`src/rtl/calc_seq_engine.sv`:
```
// rtl/calc_seq_engine.sv - sequential calculator: stage sequencing, operand capture, iterative ALU
module calc_seq_engine #(
  parameter int WIDTH = 16,
  parameter int CNT_W = $clog2(WIDTH + 1)
) (
  input  logic                 clk,
  input  logic                 rst,
  input  logic [WIDTH-1:0]     sw_value,
  input  logic [2:0]           sw_opcode,
  input  logic                 next_pulse,
  input  logic                 prev_pulse,
  input  logic                 chain_pulse,
  output logic [2:0]           stage,
  output logic                 store_num1,
  output logic                 store_num2,
  output logic                 store_op,
  output logic                 busy,
  output logic [2*WIDTH-1:0]   answer,
  output logic                 answer_valid,
  output logic                 is_negative,
  output logic                 div_by_zero
);

  typedef enum logic [2:0] {
    S_NUM1 = 3'd0,
    S_NUM2 = 3'd1,
    S_OP   = 3'd2,
    S_CALC = 3'd3,
    S_SHOW = 3'd4
  } state_t;

  localparam int AW = 2 * WIDTH;
  localparam logic [CNT_W-1:0] LAST = CNT_W'(WIDTH - 1);

  state_t           state, state_next;
  logic [WIDTH-1:0] num1, num2, rem;
  logic [2:0]       opcode;
  logic [CNT_W-1:0] cnt;

  logic             next_ok, prev_ok, iterative, zero_div, calc_done;
  logic [AW-1:0]    a_ext, b_ext, alu_result, mul_sum, quot_next;
  logic             mul_bit, div_bit, div_ge;
  logic [CNT_W-1:0] div_idx;
  logic [WIDTH:0]   trial;
  logic [WIDTH-1:0] rem_next;

  // Pulse qualification, single-cycle ALU and one step of the shift-add / restoring-divide units
  always_comb begin
    next_ok    = next_pulse & ~prev_pulse;
    prev_ok    = prev_pulse & ~next_pulse;
    iterative  = (opcode == 3'b010) || (opcode == 3'b011) || (opcode == 3'b100);
    zero_div   = ((opcode == 3'b011) || (opcode == 3'b100)) && (num2 == '0);
    calc_done  = !iterative || zero_div || (cnt == LAST);
    a_ext      = {{WIDTH{1'b0}}, num1};
    b_ext      = {{WIDTH{1'b0}}, num2};
    alu_result = '0;
    case (opcode)
      3'b000:  alu_result = a_ext + b_ext;
      3'b001:  alu_result = (num1 >= num2) ? (a_ext - b_ext) : (b_ext - a_ext);
      3'b101:  alu_result = a_ext & b_ext;
      3'b110:  alu_result = a_ext | b_ext;
      3'b111:  alu_result = a_ext ^ b_ext;
      default: alu_result = '0;
    endcase
    // Multiplier bit cnt (LSB first) selects whether num1 << cnt is accumulated
    mul_bit   = |(num2 & (WIDTH'(1) << cnt));
    mul_sum   = answer + (mul_bit ? (a_ext << cnt) : '0);
    // Dividend bit WIDTH-1-cnt (MSB first) is shifted into the partial remainder
    div_idx   = LAST - cnt;
    div_bit   = |(num1 & (WIDTH'(1) << div_idx));
    trial     = {rem, div_bit};
    div_ge    = trial >= {1'b0, num2};
    rem_next  = div_ge ? WIDTH'(trial - {1'b0, num2}) : trial[WIDTH-1:0];
    quot_next = {answer[AW-2:0], div_ge};
  end

  // Stage register
  always_ff @(posedge clk or posedge rst) begin
    if (rst) state <= S_NUM1;
    else     state <= state_next;
  end

  // Next-stage decode; pulses are not looked at during CALC, chain wins in SHOW
  always_comb begin
    state_next = state;
    case (state)
      S_NUM1: if (next_ok) state_next = S_NUM2;
      S_NUM2: begin
        if (next_ok)      state_next = S_OP;
        else if (prev_ok) state_next = S_NUM1;
      end
      S_OP: begin
        if (next_ok)      state_next = S_CALC;
        else if (prev_ok) state_next = S_NUM2;
      end
      S_CALC: if (calc_done) state_next = S_SHOW;
      S_SHOW: begin
        if (chain_pulse)  state_next = S_NUM2;
        else if (next_ok) state_next = S_NUM1;
        else if (prev_ok) state_next = S_OP;
      end
      default: state_next = S_NUM1;
    endcase
  end

  // Operand capture, iterative arithmetic and result/flag registers
  always_ff @(posedge clk or posedge rst) begin
    if (rst) begin
      num1        <= '0;
      num2        <= '0;
      opcode      <= '0;
      cnt         <= '0;
      rem         <= '0;
      answer      <= '0;
      is_negative <= 1'b0;
      div_by_zero <= 1'b0;
    end else begin
      case (state)
        S_NUM1: if (next_ok) num1 <= sw_value;
        S_NUM2: if (next_ok) num2 <= sw_value;
        S_OP: begin
          if (next_ok) begin
            opcode      <= sw_opcode;
            cnt         <= '0;
            rem         <= '0;
            answer      <= '0;
            is_negative <= 1'b0;
            div_by_zero <= 1'b0;
          end
        end
        S_CALC: begin
          cnt <= cnt + 1'b1;
          if (zero_div) begin
            answer      <= '0;
            div_by_zero <= 1'b1;
          end else begin
            case (opcode)
              3'b010: answer <= mul_sum;
              3'b011: begin
                answer <= quot_next;
                rem    <= rem_next;
              end
              3'b100: begin
                rem    <= rem_next;
                answer <= (cnt == LAST) ? {{WIDTH{1'b0}}, rem_next} : quot_next;
              end
              3'b001: begin
                answer      <= alu_result;
                is_negative <= (num1 < num2);
              end
              default: answer <= alu_result;
            endcase
          end
        end
        S_SHOW: begin
          if (chain_pulse) begin
            num1        <= answer[WIDTH-1:0];
            answer      <= '0;
            is_negative <= 1'b0;
            div_by_zero <= 1'b0;
          end else if (next_ok) begin
            answer      <= '0;
            is_negative <= 1'b0;
            div_by_zero <= 1'b0;
          end
        end
        default: ;
      endcase
    end
  end

  assign stage        = state;
  assign store_num1   = (state == S_NUM1);
  assign store_num2   = (state == S_NUM2);
  assign store_op     = (state == S_OP);
  assign busy         = (state == S_CALC);
  assign answer_valid = (state == S_SHOW);

endmodule

```
`config.mk`:
```
export PLATFORM = asap7
export DESIGN_NAME = calc_seq_engine
export DESIGN_NICKNAME = d
export VERILOG_FILES = /design/src/rtl/calc_seq_engine.sv
export SDC_FILE = /design/constraint.sdc
export NUM_CORES = 1
export LEC_CHECK = 0
export ABC_AREA = 1
export BUFFER_PORTS_ARGS = -buffer_cell BUFx2_ASAP7_75t_R
export CAP_MARGIN = 25
export CORE_MARGIN = 1.5
export CORE_UTILIZATION = 45
export CORNER = TC
export CTS_BUF_LIST = BUFx16f_ASAP7_75t_R
export DETAILED_ROUTE_END_ITERATION = 6
export PLACE_DENSITY = 0.67
export SLEW_MARGIN = 5
export SYNTH_ARGS = -nofsm -noshare
export SYNTH_HDL_FRONTEND = slang
export SYNTH_SLANG_ARGS = --single-unit
```
`constraint.sdc`:
```
# times in ps, capacitances in fF
create_clock -name clk -period 660 [get_ports clk]
set_input_delay 33 -clock clk [delete_from_list [all_inputs] [get_ports clk]]
set_output_delay 33 -clock clk [all_outputs]
set_load 0.5 [all_outputs]
```
=== Word level (Yosys, flattened, before mapping) ===
Index checks and enable logic that the tools add are counted.
W data, S select, Z words.

* Register bits after elaboration: 93
* Latch bits: 0
* RAM bits: 0
* Bits in read-only memories: 0
* Bits of input ports: 24
* Output and inout port bits: 42
* Logic and storage cells: 116
* Memories kept: 0

* $add $sub $neg: 7
* Multiply operators: 0
* Div/mod/pow operators: 0
* $lt $le $gt $ge: 3
* Equal/unequal tests: 23
* Shift-type cells: 3
* Muxes and demuxes: 38
* Bitwise gates (word level): 9
* Reduce and logical (&&, ||, !) cells: 24

{| class="wikitable"
|+ Operators by type and width
! operator !! count
|-
| $mux W32 || 6
|-
| $pmux W32 S3 || 2
|-
| $pmux W32 S5 || 1
|-
| $mux W16 || 6
|-
| $pmux W16 S2 || 2
|-
| $and A16 B16 Y16 || 3
|-
| $sub A16 B16 Y17 || 2
|-
| $add A32 B32 Y32 || 1
|-
| $reduce_or A16 Y1 || 2
|-
| $shl A1 B5 Y16 const A || 2
|-
| $shl A16 B5 Y32 || 1
|-
| $mux W3 || 9
|-
| $add A16 B16 Y17 || 1
|-
| $ge A17 B16 Y1 || 1
|-
| $ge A16 B16 Y1 || 1
|-
| $logic_not A16 Y1 || 1
|-
| $lt A16 B16 Y1 || 1
|-
| $or A16 B16 Y16 || 1
|-
| $sub A16 B16 Y16 || 1
|-
| $xor A16 B16 Y16 || 1
|-
| $eq A3 B3 Y1 const B || 5
|-
| $pmux W3 S5 || 1
|-
| $eq A3 B2 Y1 const B || 4
|-
| $ne A2 B1 Y1 const B || 5
|-
| other kinds (24) || 47
|}

=== Logic depth before layout (Yosys ltp) ===
Gate-level depths: netlist of the first run.

* Depth after elaboration: 10
* Mapped depth: 24
* Depth with buffers taken out: 22

=== Least setup slack after synthesis of the first run ===
OpenSTA, ideal clock, no wires.

* Path type: register to register
* Start: register cnt[0]
* End: register answer[12]
* Library setup time: 22.8 ps
* Arrival: 544.5 ps
* Required time: 637.2 ps
* Path slack: 92.7 ps
* Stages on the path, launching flop included: 25
* Path buffers: 2
* Period minus slack after synthesis: 567.3 ps
* Cells stage by stage: DFFASRHQNx1 > BUFx6f > INVx2 > BUFx3 > NOR2x1 > OAI21x1 > AOI21x1 > OAI21x1 > NAND2x1 > INVx1 > NAND2x1 > INVx1 > FAx1 > INVx1 > NOR2x1 > OA22x2 > AO21x1 > AO21x1 > AO21x1 > AO21x1 > XNOR2x2 > NAND2x1 > AND3x1 > OAI21x1 > NAND2x1

* Longest elaborated chain between the ends: 10
* Elaborated cells between the ends (all ways): 18
* Those cells by class: add/sub: 3; order compare: 1; eq/ne: 1; shift: 3; mux: 6; bitwise: 2; reduce/logical: 2

{| class="wikitable"
|+ Ends and longest elaborated chain
! what !! RTL line !! text
|-
| start, declared || 38 || <nowiki>logic [CNT_W-1:0] cnt;</nowiki>
|-
| start signal, assigned || 132 || <nowiki>cnt <= cnt + 1'b1;</nowiki>
|-
| $sub A4 B5 Y5 || 69 || <nowiki>div_idx = LAST - cnt;</nowiki>
|-
| $shl A1 B5 Y16 || 70 || <nowiki>div_bit = |(num1 & (WIDTH'(1) << div_idx));</nowiki>
|-
| $and A16 B16 Y16 || 70 ||
|-
| $reduce_or A16 Y1 || 70 ||
|-
| $sub A16 B16 Y16 or $ge A17 B16 Y1 (tied branches) || 73, 72 ||
|-
| $mux W16 || 73 || <nowiki>rem_next = div_ge ? WIDTH'(trial - {1'b0, num2}) : trial[WIDTH-1:0];</nowiki>
|-
| $mux W32 || 145 || <nowiki>answer <= (cnt == LAST) ? {{WIDTH{1'b0}}, rem_next} : quot_next;</nowiki>
|-
| $pmux W32 S3 (*) || 137 || <nowiki>case (opcode)</nowiki>
|-
| $mux W32 (*) || 133 || <nowiki>if (zero_div) begin</nowiki>
|-
| $pmux W32 S3 (*) || 118 || <nowiki>case (state)</nowiki>
|-
| end signal, assigned || 138 || <nowiki>3'b010: answer <= mul_sum;</nowiki>
|-
| end signal, assigned || 140 || <nowiki>answer <= quot_next;</nowiki>
|-
| end signal, assigned || 145 ||
|-
| end, declared || 18 || <nowiki>output logic [2*WIDTH-1:0] answer,</nowiki>
|}

Mark *: on every way between the ends. The rest lies on a longest branch, timed or not.
A chain may end at the register's enable or synchronous reset.

=== Worst setup path after layout of the first run ===
Ends and elaborated chain as after synthesis.

==> results.py, run 1 <==
metrics = {
    "routing": {
        "route.m4.wl_um": 901,
        "wl_m2_um": 2260,
        "drtAntennaViolNets": 0,
        "first_pass_iters": 4,
        "top_layer_used": "M6",
        "drcViolationCount": 0,
        "totalWireLength_um": 6470,
        "drt_iter0_markers": 421,
        "vias": 18334,
        "dr_wl_m3_um": 3150,
        "wl_per_cell_um": 2.84,
        "vias_per_cell": 8.07,
    },
    "sta": {
        "fin_setup_tns_ps": 0,
        "rsz0062_at_grt": "false",
        "clock_skew_ps": 6.62,
        "finalCriticalPeriod_ps": 628,
        "max_freq_ghz": 1.59,
        "hold_viol_final": 0,
        "min_period_over_period_pct": 95.2,
        "maxSlewViolCount": 0,
        "timing.slew.headroom_pct": 20.8,
        "setup_slack_ps": 31.8,
        "holdWs_ps": 5.03,
        "tightest_slew_ps": 253,
        "setup_viol": 0,
    },
    "pwr": {
        "share_comb_of_total_power_pct": 83.3,
        "p_int_uw": 1360,
        "p_leak_uw": 0.175,
        "peakVddDrop_mv": 4.43,
        "power.share.sequential_pct": 10.6,
        "swShare_pct": 56.8,
        "power.density_mw_per_mm2": 13700,
        "p_clk_share_pct": 6.1,
        "power_switching_uw": 1790,
    },
    "cts": {
        "root_buffer": "BUFx16f",
        "post_cts_resized": 0,
        "cts_inserted_buffers": 9,
        "clock_latency_ps": 56,
        "clkTransAtPathRegs_ps": 15,
        "cts.path.max_buffers": 2,
        "cts_sinks": 93,
        "h-tree-depth": 3,
        "cts_tree": "built",
    },
    "placed_design": {
        "gp_congestion": 0.641,
        "pre_cts_ws_ps": 40.0,
        "dp_hpwl_um": 5250,
        "port_buffers": 65,
    },
    "finish": {
        "drive_gt1_share_pct": 18.2,
        "seq_area_um2": 35.3,
        "area_delta_synth_final_pct": 6.68,
        "final_common_cell": "NOR2x1",
        "antennaDiodeCount": 0,
        "multi_input_comb_area_um2": 161,
        "most-common-layout-cells": "290 x NOR2x1, 275 x INVx1, 263 x NAND2x1",
        "fin_nets": 2139,
        "fillers": 2507,
    },
    "worst_setup_path": {
        "path_class": "register to register",
        "r2r_cells": 22,
        "path_cells": "INVx2, NOR2x1, OAI21x1, AOI21x1, OAI21x1, NAND2x1, INVx1, NAND2x1, INVx1, FAx1, INVx1, NOR2x1, OA22x2, AO21x1, AO21x1, AO21x1, AO21x1, XNOR2x2, NAND2x1, AND3x1, OAI21x1, NAND2x1",
        "worstSetupEndpoint": "answer[12]",
        "end_kind": "register",
        "worstReg2RegEnd": "answer[12]",
        "max_stage_delay_ps": 68,
        "slowest_stage": "DFFASRHQNx1",
        "crit_path_start": "cnt[0]",
        "r2r_slack_ps": 32,
        "critPathArrivalTime_ps": 660,
        "startpoint_type": "register",
        "reg2reg_from": "cnt[0]",
        "cp.required_ps": 691,
        "crit_fanout": 20,
    },
    "global_routing": {
        "grtUsageTotal_pct": 12.3,
        "grt_overflow": 0,
        "first_global_vias": 15679,
        "grt_start_max_net_pins": 54,
        "grt_pass1_wl_um": 9370,
    },
    "status": {
        "status": "complete, no violations",
    },
    "die": {
        "dieWidth_um": 24.9,
        "rows": 80,
        "die_area_um2": 621,
        "start_util_pct": 45.7,
        "core-area_um2": 472,
        "fp.dieH_um": 24.9,
        "ios": 66,
    },
    "synth": {
        "ys_ff_latch": 93,
        "syn_inst": 1983,
        "syn-cell-area_um2": 216,
        "netlist-cell-type-count": 42,
        "async_flop_share_pct": 100,
        "yosysSeqAreaShare_pct": 16.3,
        "yosysWarnings": 1,
        "synthFlopType": "DFFASRHQNx1",
        "avgSynthCellArea_um2": 0.109,
    },
    "job": {
        "maxCapViolCount": 0,
    },
    "min_path": {
        "hp-class": "input pin to register",
        "hold-path-cell-count": 3,
    },
}
[worst min-delay path by stage]
stage	from	to	slack [ps]
2_1_floorplan	sw_value[0]	num1[0]	40
3_3_place_gp	sw_value[0]	num1[0]	62
3_5_place_dp	sw_value[1]	num1[1]	62
4_1_cts	rst	answer[24]	1
5_1_grt	sw_value[15]	num1[15]	3
6_report	sw_value[0]	num1[0]	5
[cell type report]
cell class | instances | area share [%]
tie | 93 | 1.76
inverter | 279 | 5.33
clock buffer | 9 | 1.25
clock inverter | 7 | 0.474
multi-input combinational | 1514 | 69.7
sequential | 93 | 15.3
timing repair buffer | 118 | 4.16
tap | 160 | 2.02
[metrics by stage]
step | total power, uW | cell area, um2 | std cells | utilization [%]
after floorplan | 2560 | 220 | 2075 | -
after global placement | 2910 | 226 | 2256 | 47.9
after detailed placement | 2920 | 226 | 2256 | 47.9
after CTS | 3120 | 230 | 2272 | 48.8
after global routing | 3250 | 230 | 2273 | 48.8
final | 3150 | 230 | 2273 | 48.8
[registers in the layout (all words and copies together), names as in the netlist]
signal / count
answer: 32
num1: 16
num2: 16
rem: 16
cnt: 5
opcode: 3
stage: 3
div_by_zero: 1
is_negative: 1
[repair_timing]
action | 4_1_cts | 5_1_grt
hold buffers | 0 | 1
setup buffers | 0 | 0
hold endpoints to repair | 0 | 1
[Yosys cell counts, types with 14 or more instances]
master	count	area, um2
NOR2x1	290	25.4
INVx1	276	12.1
NAND2x1	263	23.0
OAI21x1	207	24.1
AOI21x1	155	18.1
AO21x1	149	13.0
DFFASRHQNx1	93	35.3
XOR2x2	79	12.7
BUFx2	75	5.47
AND2x2	71	6.21
AND3x1	58	5.07
OA21x2	41	4.18
NAND3x1	34	5.45
OAI22x1	30	4.37
XNOR2x2	21	3.37
OR3x1	17	1.49
AO221x1	15	2.19
NOR3x1	14	2.25
[metal layers]
| layer | up-vias | track usage [%] |
|---|---|---|
| M7 | - | 0 |
| M6 | 0 | 0 |
| M5 | 2 | 2.09 |
| M4 | 146 | 3.41 |
| M3 | 1442 | 24.8 |
| M2 | 10151 | 29.7 |
| M1 | 6593 | - |
[logic make-up (layout without fill, tap and decap cells)]
logic type | after synthesis | after routing | share of synthesized area [%]
adder cells (fa/ha/maj) | 12 | 12 | 0.965
buffers and inverters | 375 | 413 | 9.32
AND/OR/NAND/NOR | 776 | 776 | 33.5
other | 1 | 93 | 0.0202
XOR/XNOR | 100 | 100 | 7.42
flip-flops | 93 | 93 | 16.3
AO/OA/AOI/OAI | 626 | 626 | 32.4
[critical path: cells and delay by family, from the launching register on]
family	cells	cell delay, ps
compound gates	9	214
xor+xnor	1	27
simple gates	7	146
fa+ha+maj	1	19
flops	1	68
buf+inv	4	124
[power by group through the flow]
| stage | combinational [uW] | sequential, uW | clock (uW) |
|---|---|---|---|
| after global placement | 2570 | 335 | 0 |
| after detailed placement | 2590 | 336 | 0 |
| after floorplan | 2260 | 295 | 0 |
| after CTS | 2590 | 333 | 191 |
| final | 2620 | 335 | 191 |
| after global routing | 2710 | 338 | 196 |
Power figures use the tool's default switching activity.
==> run 2: changes to the inputs <==
--- a/config.mk
+++ b/config.mk
@@ -14,6 +14,7 @@
 export CTS_BUF_LIST = BUFx16f_ASAP7_75t_R
 export DETAILED_ROUTE_END_ITERATION = 6
 export PLACE_DENSITY = 0.67
+export RECOVER_POWER = 25
 export SLEW_MARGIN = 5
 export SYNTH_ARGS = -nofsm -noshare
 export SYNTH_HDL_FRONTEND = slang
==> run 2 against run 1 <==
Against the previous run:
- the run now ends with max-capacitance violations, max-slew violations unresolved
- routed wire length is the same
- global-route usage is the same
- first-iteration DRC count is the same
- register-to-register slack is essentially flat
==> results.py, run 2 (same netlist as run 1, synthesis figures left out) <==
metrics = {
    "status": {
        "status": "finished with violations",
        "violations": "max-capacitance violations, max-slew violations",
    },
    "global_routing": {
        "grt_overflow": 0,
        "grt_start_max_net_pins": 54,
        "grtUsageTotal_pct": 12.3,
        "grt_pass1_wl_um": 9370,
        "first_global_vias": 15679,
    },
    "worst_setup_path": {
        "max_stage_delay_ps": 68,
        "cp.required_ps": 691,
        "crit_fanout": 20,
        "end_kind": "register",
        "crit_family": "compound AO/OA/AOI/OAI gates",
        "path_buf_inv": 4,
        "startpoint_type": "register",
        "path_class": "register to register",
        "path_cells": "INVx2, NOR2x1, OAI21x1, AOI21x1, OAI21x1, NAND2x1, INVx1, NAND2x1, INVx1, FAx1, INVx1, NOR2x1, OA22x2, AO21x1, AO21x1, AO21x1, AO21x1, XNOR2x2, NAND2x1, AND3x1, OAI21x1, NAND2x1",
        "critPathArrivalTime_ps": 660,
        "slowest_stage": "DFFASRHQNx1",
    },
    "cts": {
        "cts_tree": "built",
        "clock_latency_ps": 56,
        "cts_hold_buf": 0,
        "root_buffer": "BUFx16f",
        "cts_sinks": 93,
        "clkTransAtPathRegs_ps": 15,
        "h-tree-depth": 3,
        "postCtsSetupRepairBufs": 0,
        "cts.path.max_buffers": 2,
        "post_cts_resized": 0,
        "cts_inserted_buffers": 9,
    },
    "finish": {
        "antennaDiodeCount": 0,
        "top_register": "answer",
        "multi_input_comb_area_um2": 161,
        "final_common_cell": "NOR2x1",
        "most-common-layout-cells": "290 x NOR2x1, 276 x INVx1, 263 x NAND2x1",
        "largest_register_ffs": 32,
        "seq_area_um2": 35.3,
        "drive_gt1_share_pct": 18.2,
        "area_delta_synth_final_pct": 6.66,
        "fillers": 2508,
        "fin_nets": 2139,
    },
    "routing": {
        "wl_per_cell_um": 2.84,
        "first_pass_iters": 4,
        "vias_per_cell": 8.07,
        "totalWireLength_um": 6470,
        "drt_iter0_markers": 421,
        "wl_m2_um": 2260,
        "drcViolationCount": 0,
        "vias": 18334,
        "dr_wl_m3_um": 3150,
        "route.m4.wl_um": 901,
        "drtAntennaViolNets": 0,
    },
    "pwr": {
        "peakVddDrop_mv": 4.43,
        "p_leak_uw": 0.175,
        "power.density_mw_per_mm2": 13700,
        "total_power_uw": 3150,
    },
    "sta": {
        "timing.slew.headroom_pct": -66.7,
        "finalCriticalPeriod_ps": 628,
        "maxSlewViolCount": 54,
        "max_freq_ghz": 1.59,
        "clock_skew_ps": 6.62,
        "tightest_slew_ps": 533,
        "rsz0062_at_grt": "false",
        "fin_setup_tns_ps": 0,
        "setup_viol": 0,
        "min_period_over_period_pct": 95.2,
        "hold_viol_final": 0,
    },
    "die": {
        "rows": 80,
        "start_util_pct": 45.7,
        "ios": 66,
        "fp.dieH_um": 24.9,
        "die_area_um2": 621,
        "dieWidth_um": 24.9,
        "core-area_um2": 472,
    },
    "job": {
        "maxCapViolCount": 1,
    },
    "placed_design": {
        "gp_congestion": 0.641,
        "dp_hpwl_um": 5250,
        "port_buffers": 65,
    },
    "min_path": {
        "hp-class": "input pin to register",
    },
}
-- run 2: final cells by class --
| class | count | share of cell area, % |
|---|---|---|
| Multi-Input combinational cell | 1514 | 69.7 |
| Sequential cell | 93 | 15.3 |
| Inverter | 279 | 5.32 |
| Timing Repair Buffer | 118 | 4.16 |
| Tap cell | 160 | 2.02 |
| Tie cell | 93 | 1.77 |
| Clock buffer | 9 | 1.25 |
| Clock inverter | 7 | 0.475 |
-- run 2: path summary, 6_finish.rpt --
kind	slack [ps]	depth (start not counted)	from	end
hold reg to reg	64	1	rem[14]	rem[14]
max in group asynchronous	309	4	rst	answer[7]
setup reg to reg	32	22	cnt[0]	answer[12]
min in group asynchronous	116	3	rst	answer[26]
setup / recovery	32	22	cnt[0]	answer[12]
hold / removal	5	3	sw_value[0]	num1[0]
-- run 2: per-stage QoR --
stage,cell area (um2),cells,setup slack (ps),util [%],hold slack [ps]
global placement,226,2256,48.5,47.9,61.6
floorplan,220,2075,92.7,-,39.5
finish,230,2273,31.8,48.8,5.03
detailed placement,226,2256,40.0,47.9,62.2
global route,230,2273,10.6,48.8,3.15
CTS,230,2272,40.0,48.8,1.35
-- run 2: routing by layer --
layer / share of wire, % / global-route usage [%]
M7: 0 / 0
M6: 0.062 / 0
M5: 2.3 / 2.09
M4: 14 / 3.41
M3: 49 / 24.8
M2: 35 / 29.7
-- run 2: where the power goes --
part           internal (uW)  total (uW)  switching (uW)
Combinational           1020        2620            1600
Sequential               240         336            96.2
Clock                    102         191            88.4
Total                   1360        3150            1790
-- run 2: tightest hold or removal path, stage by stage --
cell	delay [ps]
BUFx2	18
NOR2x1	12
OAI22x1	9
==> run 3: changes to the inputs <==
--- a/config.mk
+++ b/config.mk
@@ -11,7 +11,7 @@
 export CORE_MARGIN = 1.5
 export CORE_UTILIZATION = 45
 export CORNER = TC
-export CTS_BUF_LIST = BUFx16f_ASAP7_75t_R
+export CTS_BUF_LIST = BUFx8_ASAP7_75t_R BUFx16f_ASAP7_75t_R
 export DETAILED_ROUTE_END_ITERATION = 6
 export PLACE_DENSITY = 0.67
 export RECOVER_POWER = 25
==> run 3 against run 2 <==
Against the previous run:
- the flow still finishes with violations (max-capacitance violations, max-slew violations)
- routed wire length fell by 0.28%
- final area barely moved
- maximum frequency barely moved
- worst setup slack improved by 0.11 ps
- flip-flop and latch count did not move
- final cell count rose by 0.84%
- clock skew rose by 0.71 ps
- power fell by 1.8%
- clock power fell by 29%
- critical endpoint unchanged
==> results.py, run 3 (same netlist as run 1, synthesis figures left out) <==
metrics = {
    "status": {
        "status": "finished with violations",
        "violations": "max-capacitance violations, max-slew violations",
    },
    "finish": {
        "largest_register_ffs": 32,
        "fin_nets": 2158,
        "drive_gt1_share_pct": 18.9,
        "final_util_pct": 48.8,
        "final_cells": 2292,
        "antennaDiodeCount": 0,
        "area_delta_synth_final_pct": 6.69,
        "final_area_um2": 231,
        "most-common-layout-cells": "290 x NOR2x1, 276 x INVx1, 263 x NAND2x1",
        "top_register": "answer",
        "final_common_cell": "NOR2x1",
    },
    "job": {
        "maxCapViolCount": 1,
    },
    "worst_setup_path": {
        "path_class": "register to register",
        "cp.required_ps": 702,
        "critPathArrivalTime_ps": 670,
        "end_kind": "register",
        "startpoint_type": "register",
        "reg2reg_from": "cnt[0]",
        "crit_path_start": "cnt[0]",
        "crit_fanout": 20,
    },
    "placed_design": {
        "gp_congestion": 0.641,
        "dp_hpwl_um": 5250,
        "dp_cells": 2256,
        "placed_area_um2": 226,
        "port_buffers": 65,
    },
    "cts": {
        "cts_sinks": 93,
        "cts_tree": "built",
        "clock_latency_ps": 65,
        "cts.path.max_buffers": 2,
        "clkTransAtPathRegs_ps": 23,
        "root_buffer": "BUFx8",
        "cts_hold_buf": 20,
        "post_cts_resized": 0,
        "postCtsSetupRepairBufs": 0,
        "h-tree-depth": 3,
        "cts_inserted_buffers": 9,
    },
    "sta": {
        "tightest_slew_ps": 524,
        "max_freq_ghz": 1.59,
        "rsz0062_at_grt": "false",
        "timing.slew.headroom_pct": -63.8,
        "maxSlewViolCount": 54,
        "finalCriticalPeriod_ps": 628,
        "setup_viol": 0,
        "fin_setup_tns_ps": 0,
        "hold_viol_final": 0,
        "clock_skew_ps": 7.33,
        "min_period_over_period_pct": 95.2,
    },
    "min_path": {
        "hp-class": "input pin to register",
        "min-delay-start": "sw_value[0]",
    },
    "die": {
        "dieWidth_um": 24.9,
        "die_area_um2": 621,
        "rows": 80,
        "ios": 66,
        "start_util_pct": 45.7,
        "core-area_um2": 472,
        "fp.dieH_um": 24.9,
    },
    "pwr": {
        "swShare_pct": 57.5,
        "p_leak_uw": 0.174,
        "power_switching_uw": 1780,
        "share_comb_of_total_power_pct": 84.8,
        "p_clk_share_pct": 4.4,
        "power.density_mw_per_mm2": 13400,
        "p_int_uw": 1310,
        "power.share.sequential_pct": 10.8,
        "peakVddDrop_mv": 4.42,
    },
    "global_routing": {
        "use_m2_pct": 29.4,
        "first_global_vias": 15798,
        "grtUsageTotal_pct": 12.3,
        "grt_start_max_net_pins": 54,
        "busiest_layer": "M2",
        "m4_usage_pct": 3.63,
        "grt_pass1_wl_um": 9380,
        "use_m3_pct": 24.9,
        "grt_overflow": 0,
    },
    "routing": {
        "drtAntennaViolNets": 0,
        "totalWireLength_um": 6450,
        "drt_iter0_markers": 358,
        "drcViolationCount": 0,
        "vias_per_cell": 7.99,
        "wl_per_cell_um": 2.81,
        "first_pass_iters": 6,
        "vias": 18323,
    },
}
-- run 3: cell count changes in the layout (fill, tap and decap cells not counted) --
| cell | delta |
|---|---|
| BUFx8 | +9 |
| BUFx2 | +19 |
| BUFx16f | -9 |
-- run 3: critical path, cell delays in order (launching register included) --
cell         delay (ps)
DFFASRHQNx1          70
INVx2                58
NOR2x1               34
OAI21x1              26
AOI21x1              20
OAI21x1              18
NAND2x1              25
INVx1                29
NAND2x1              12
INVx1                15
FAx1                 19
INVx1                23
NOR2x1               18
OA22x2               30
AO21x1               28
AO21x1               28
AO21x1               27
AO21x1               25
XNOR2x2              27
NAND2x1              13
AND3x1               30
OAI21x1              11
NAND2x1              15
-- run 3: per-stage QoR --
| step | setup slack (ps) | hold slack [ps] | total power [uW] |
|---|---|---|---|
| 2_1_floorplan | 92.7 | 39.5 | 2560 |
| 3_3_place_gp | 48.5 | 61.6 | 2910 |
| 3_5_place_dp | 40.0 | 62.2 | 2920 |
| 4_1_cts | 41.6 | 8.35 | 3060 |
| 5_1_grt | 12.2 | 9.58 | 3190 |
| 6_report | 31.9 | 10.6 | 3090 |
-- run 3: worst paths after layout --
kind	end	slack, ps	cells after the start
min	num1[0]	11	4
min in group asynchronous	answer[26]	103	3
min reg2reg	rem[14]	64	1
max	answer[12]	32	22
max reg2reg	answer[12]	32	22
max in group asynchronous	answer[6]	323	4
-- run 3: layer usage --
metal  wire length [um]  vias to the layer above
M7                    0                        -
M6                    2                        0
M5                  146                        7
M4                  935                      125
M3                 3130                     1457
M2                 2230                    10103
M1                    -                     6631
-- run 3: layout make-up --
| cell class | instances | area, um2 |
|---|---|---|
| Tap cell | 160 | 4.67 |
| Sequential cell | 93 | 35.3 |
| Clock inverter | 7 | 1.09 |
| Inverter | 279 | 12.3 |
| Multi-Input combinational cell | 1514 | 161 |
| Timing Repair Buffer | 137 | 11.0 |
| Fill cell | 2524 | 242 |
| Clock buffer | 9 | 1.57 |
| Tie cell | 93 | 4.07 |
-- run 3: power groups by stage --
stage | sequential, uW | clock [uW] | combinational (uW)
finish | 334 | 135 | 2620
detailed placement | 336 | 0 | 2590
global route | 337 | 140 | 2710
floorplan | 295 | 0 | 2260
global placement | 335 | 0 | 2570
CTS | 332 | 135 | 2600
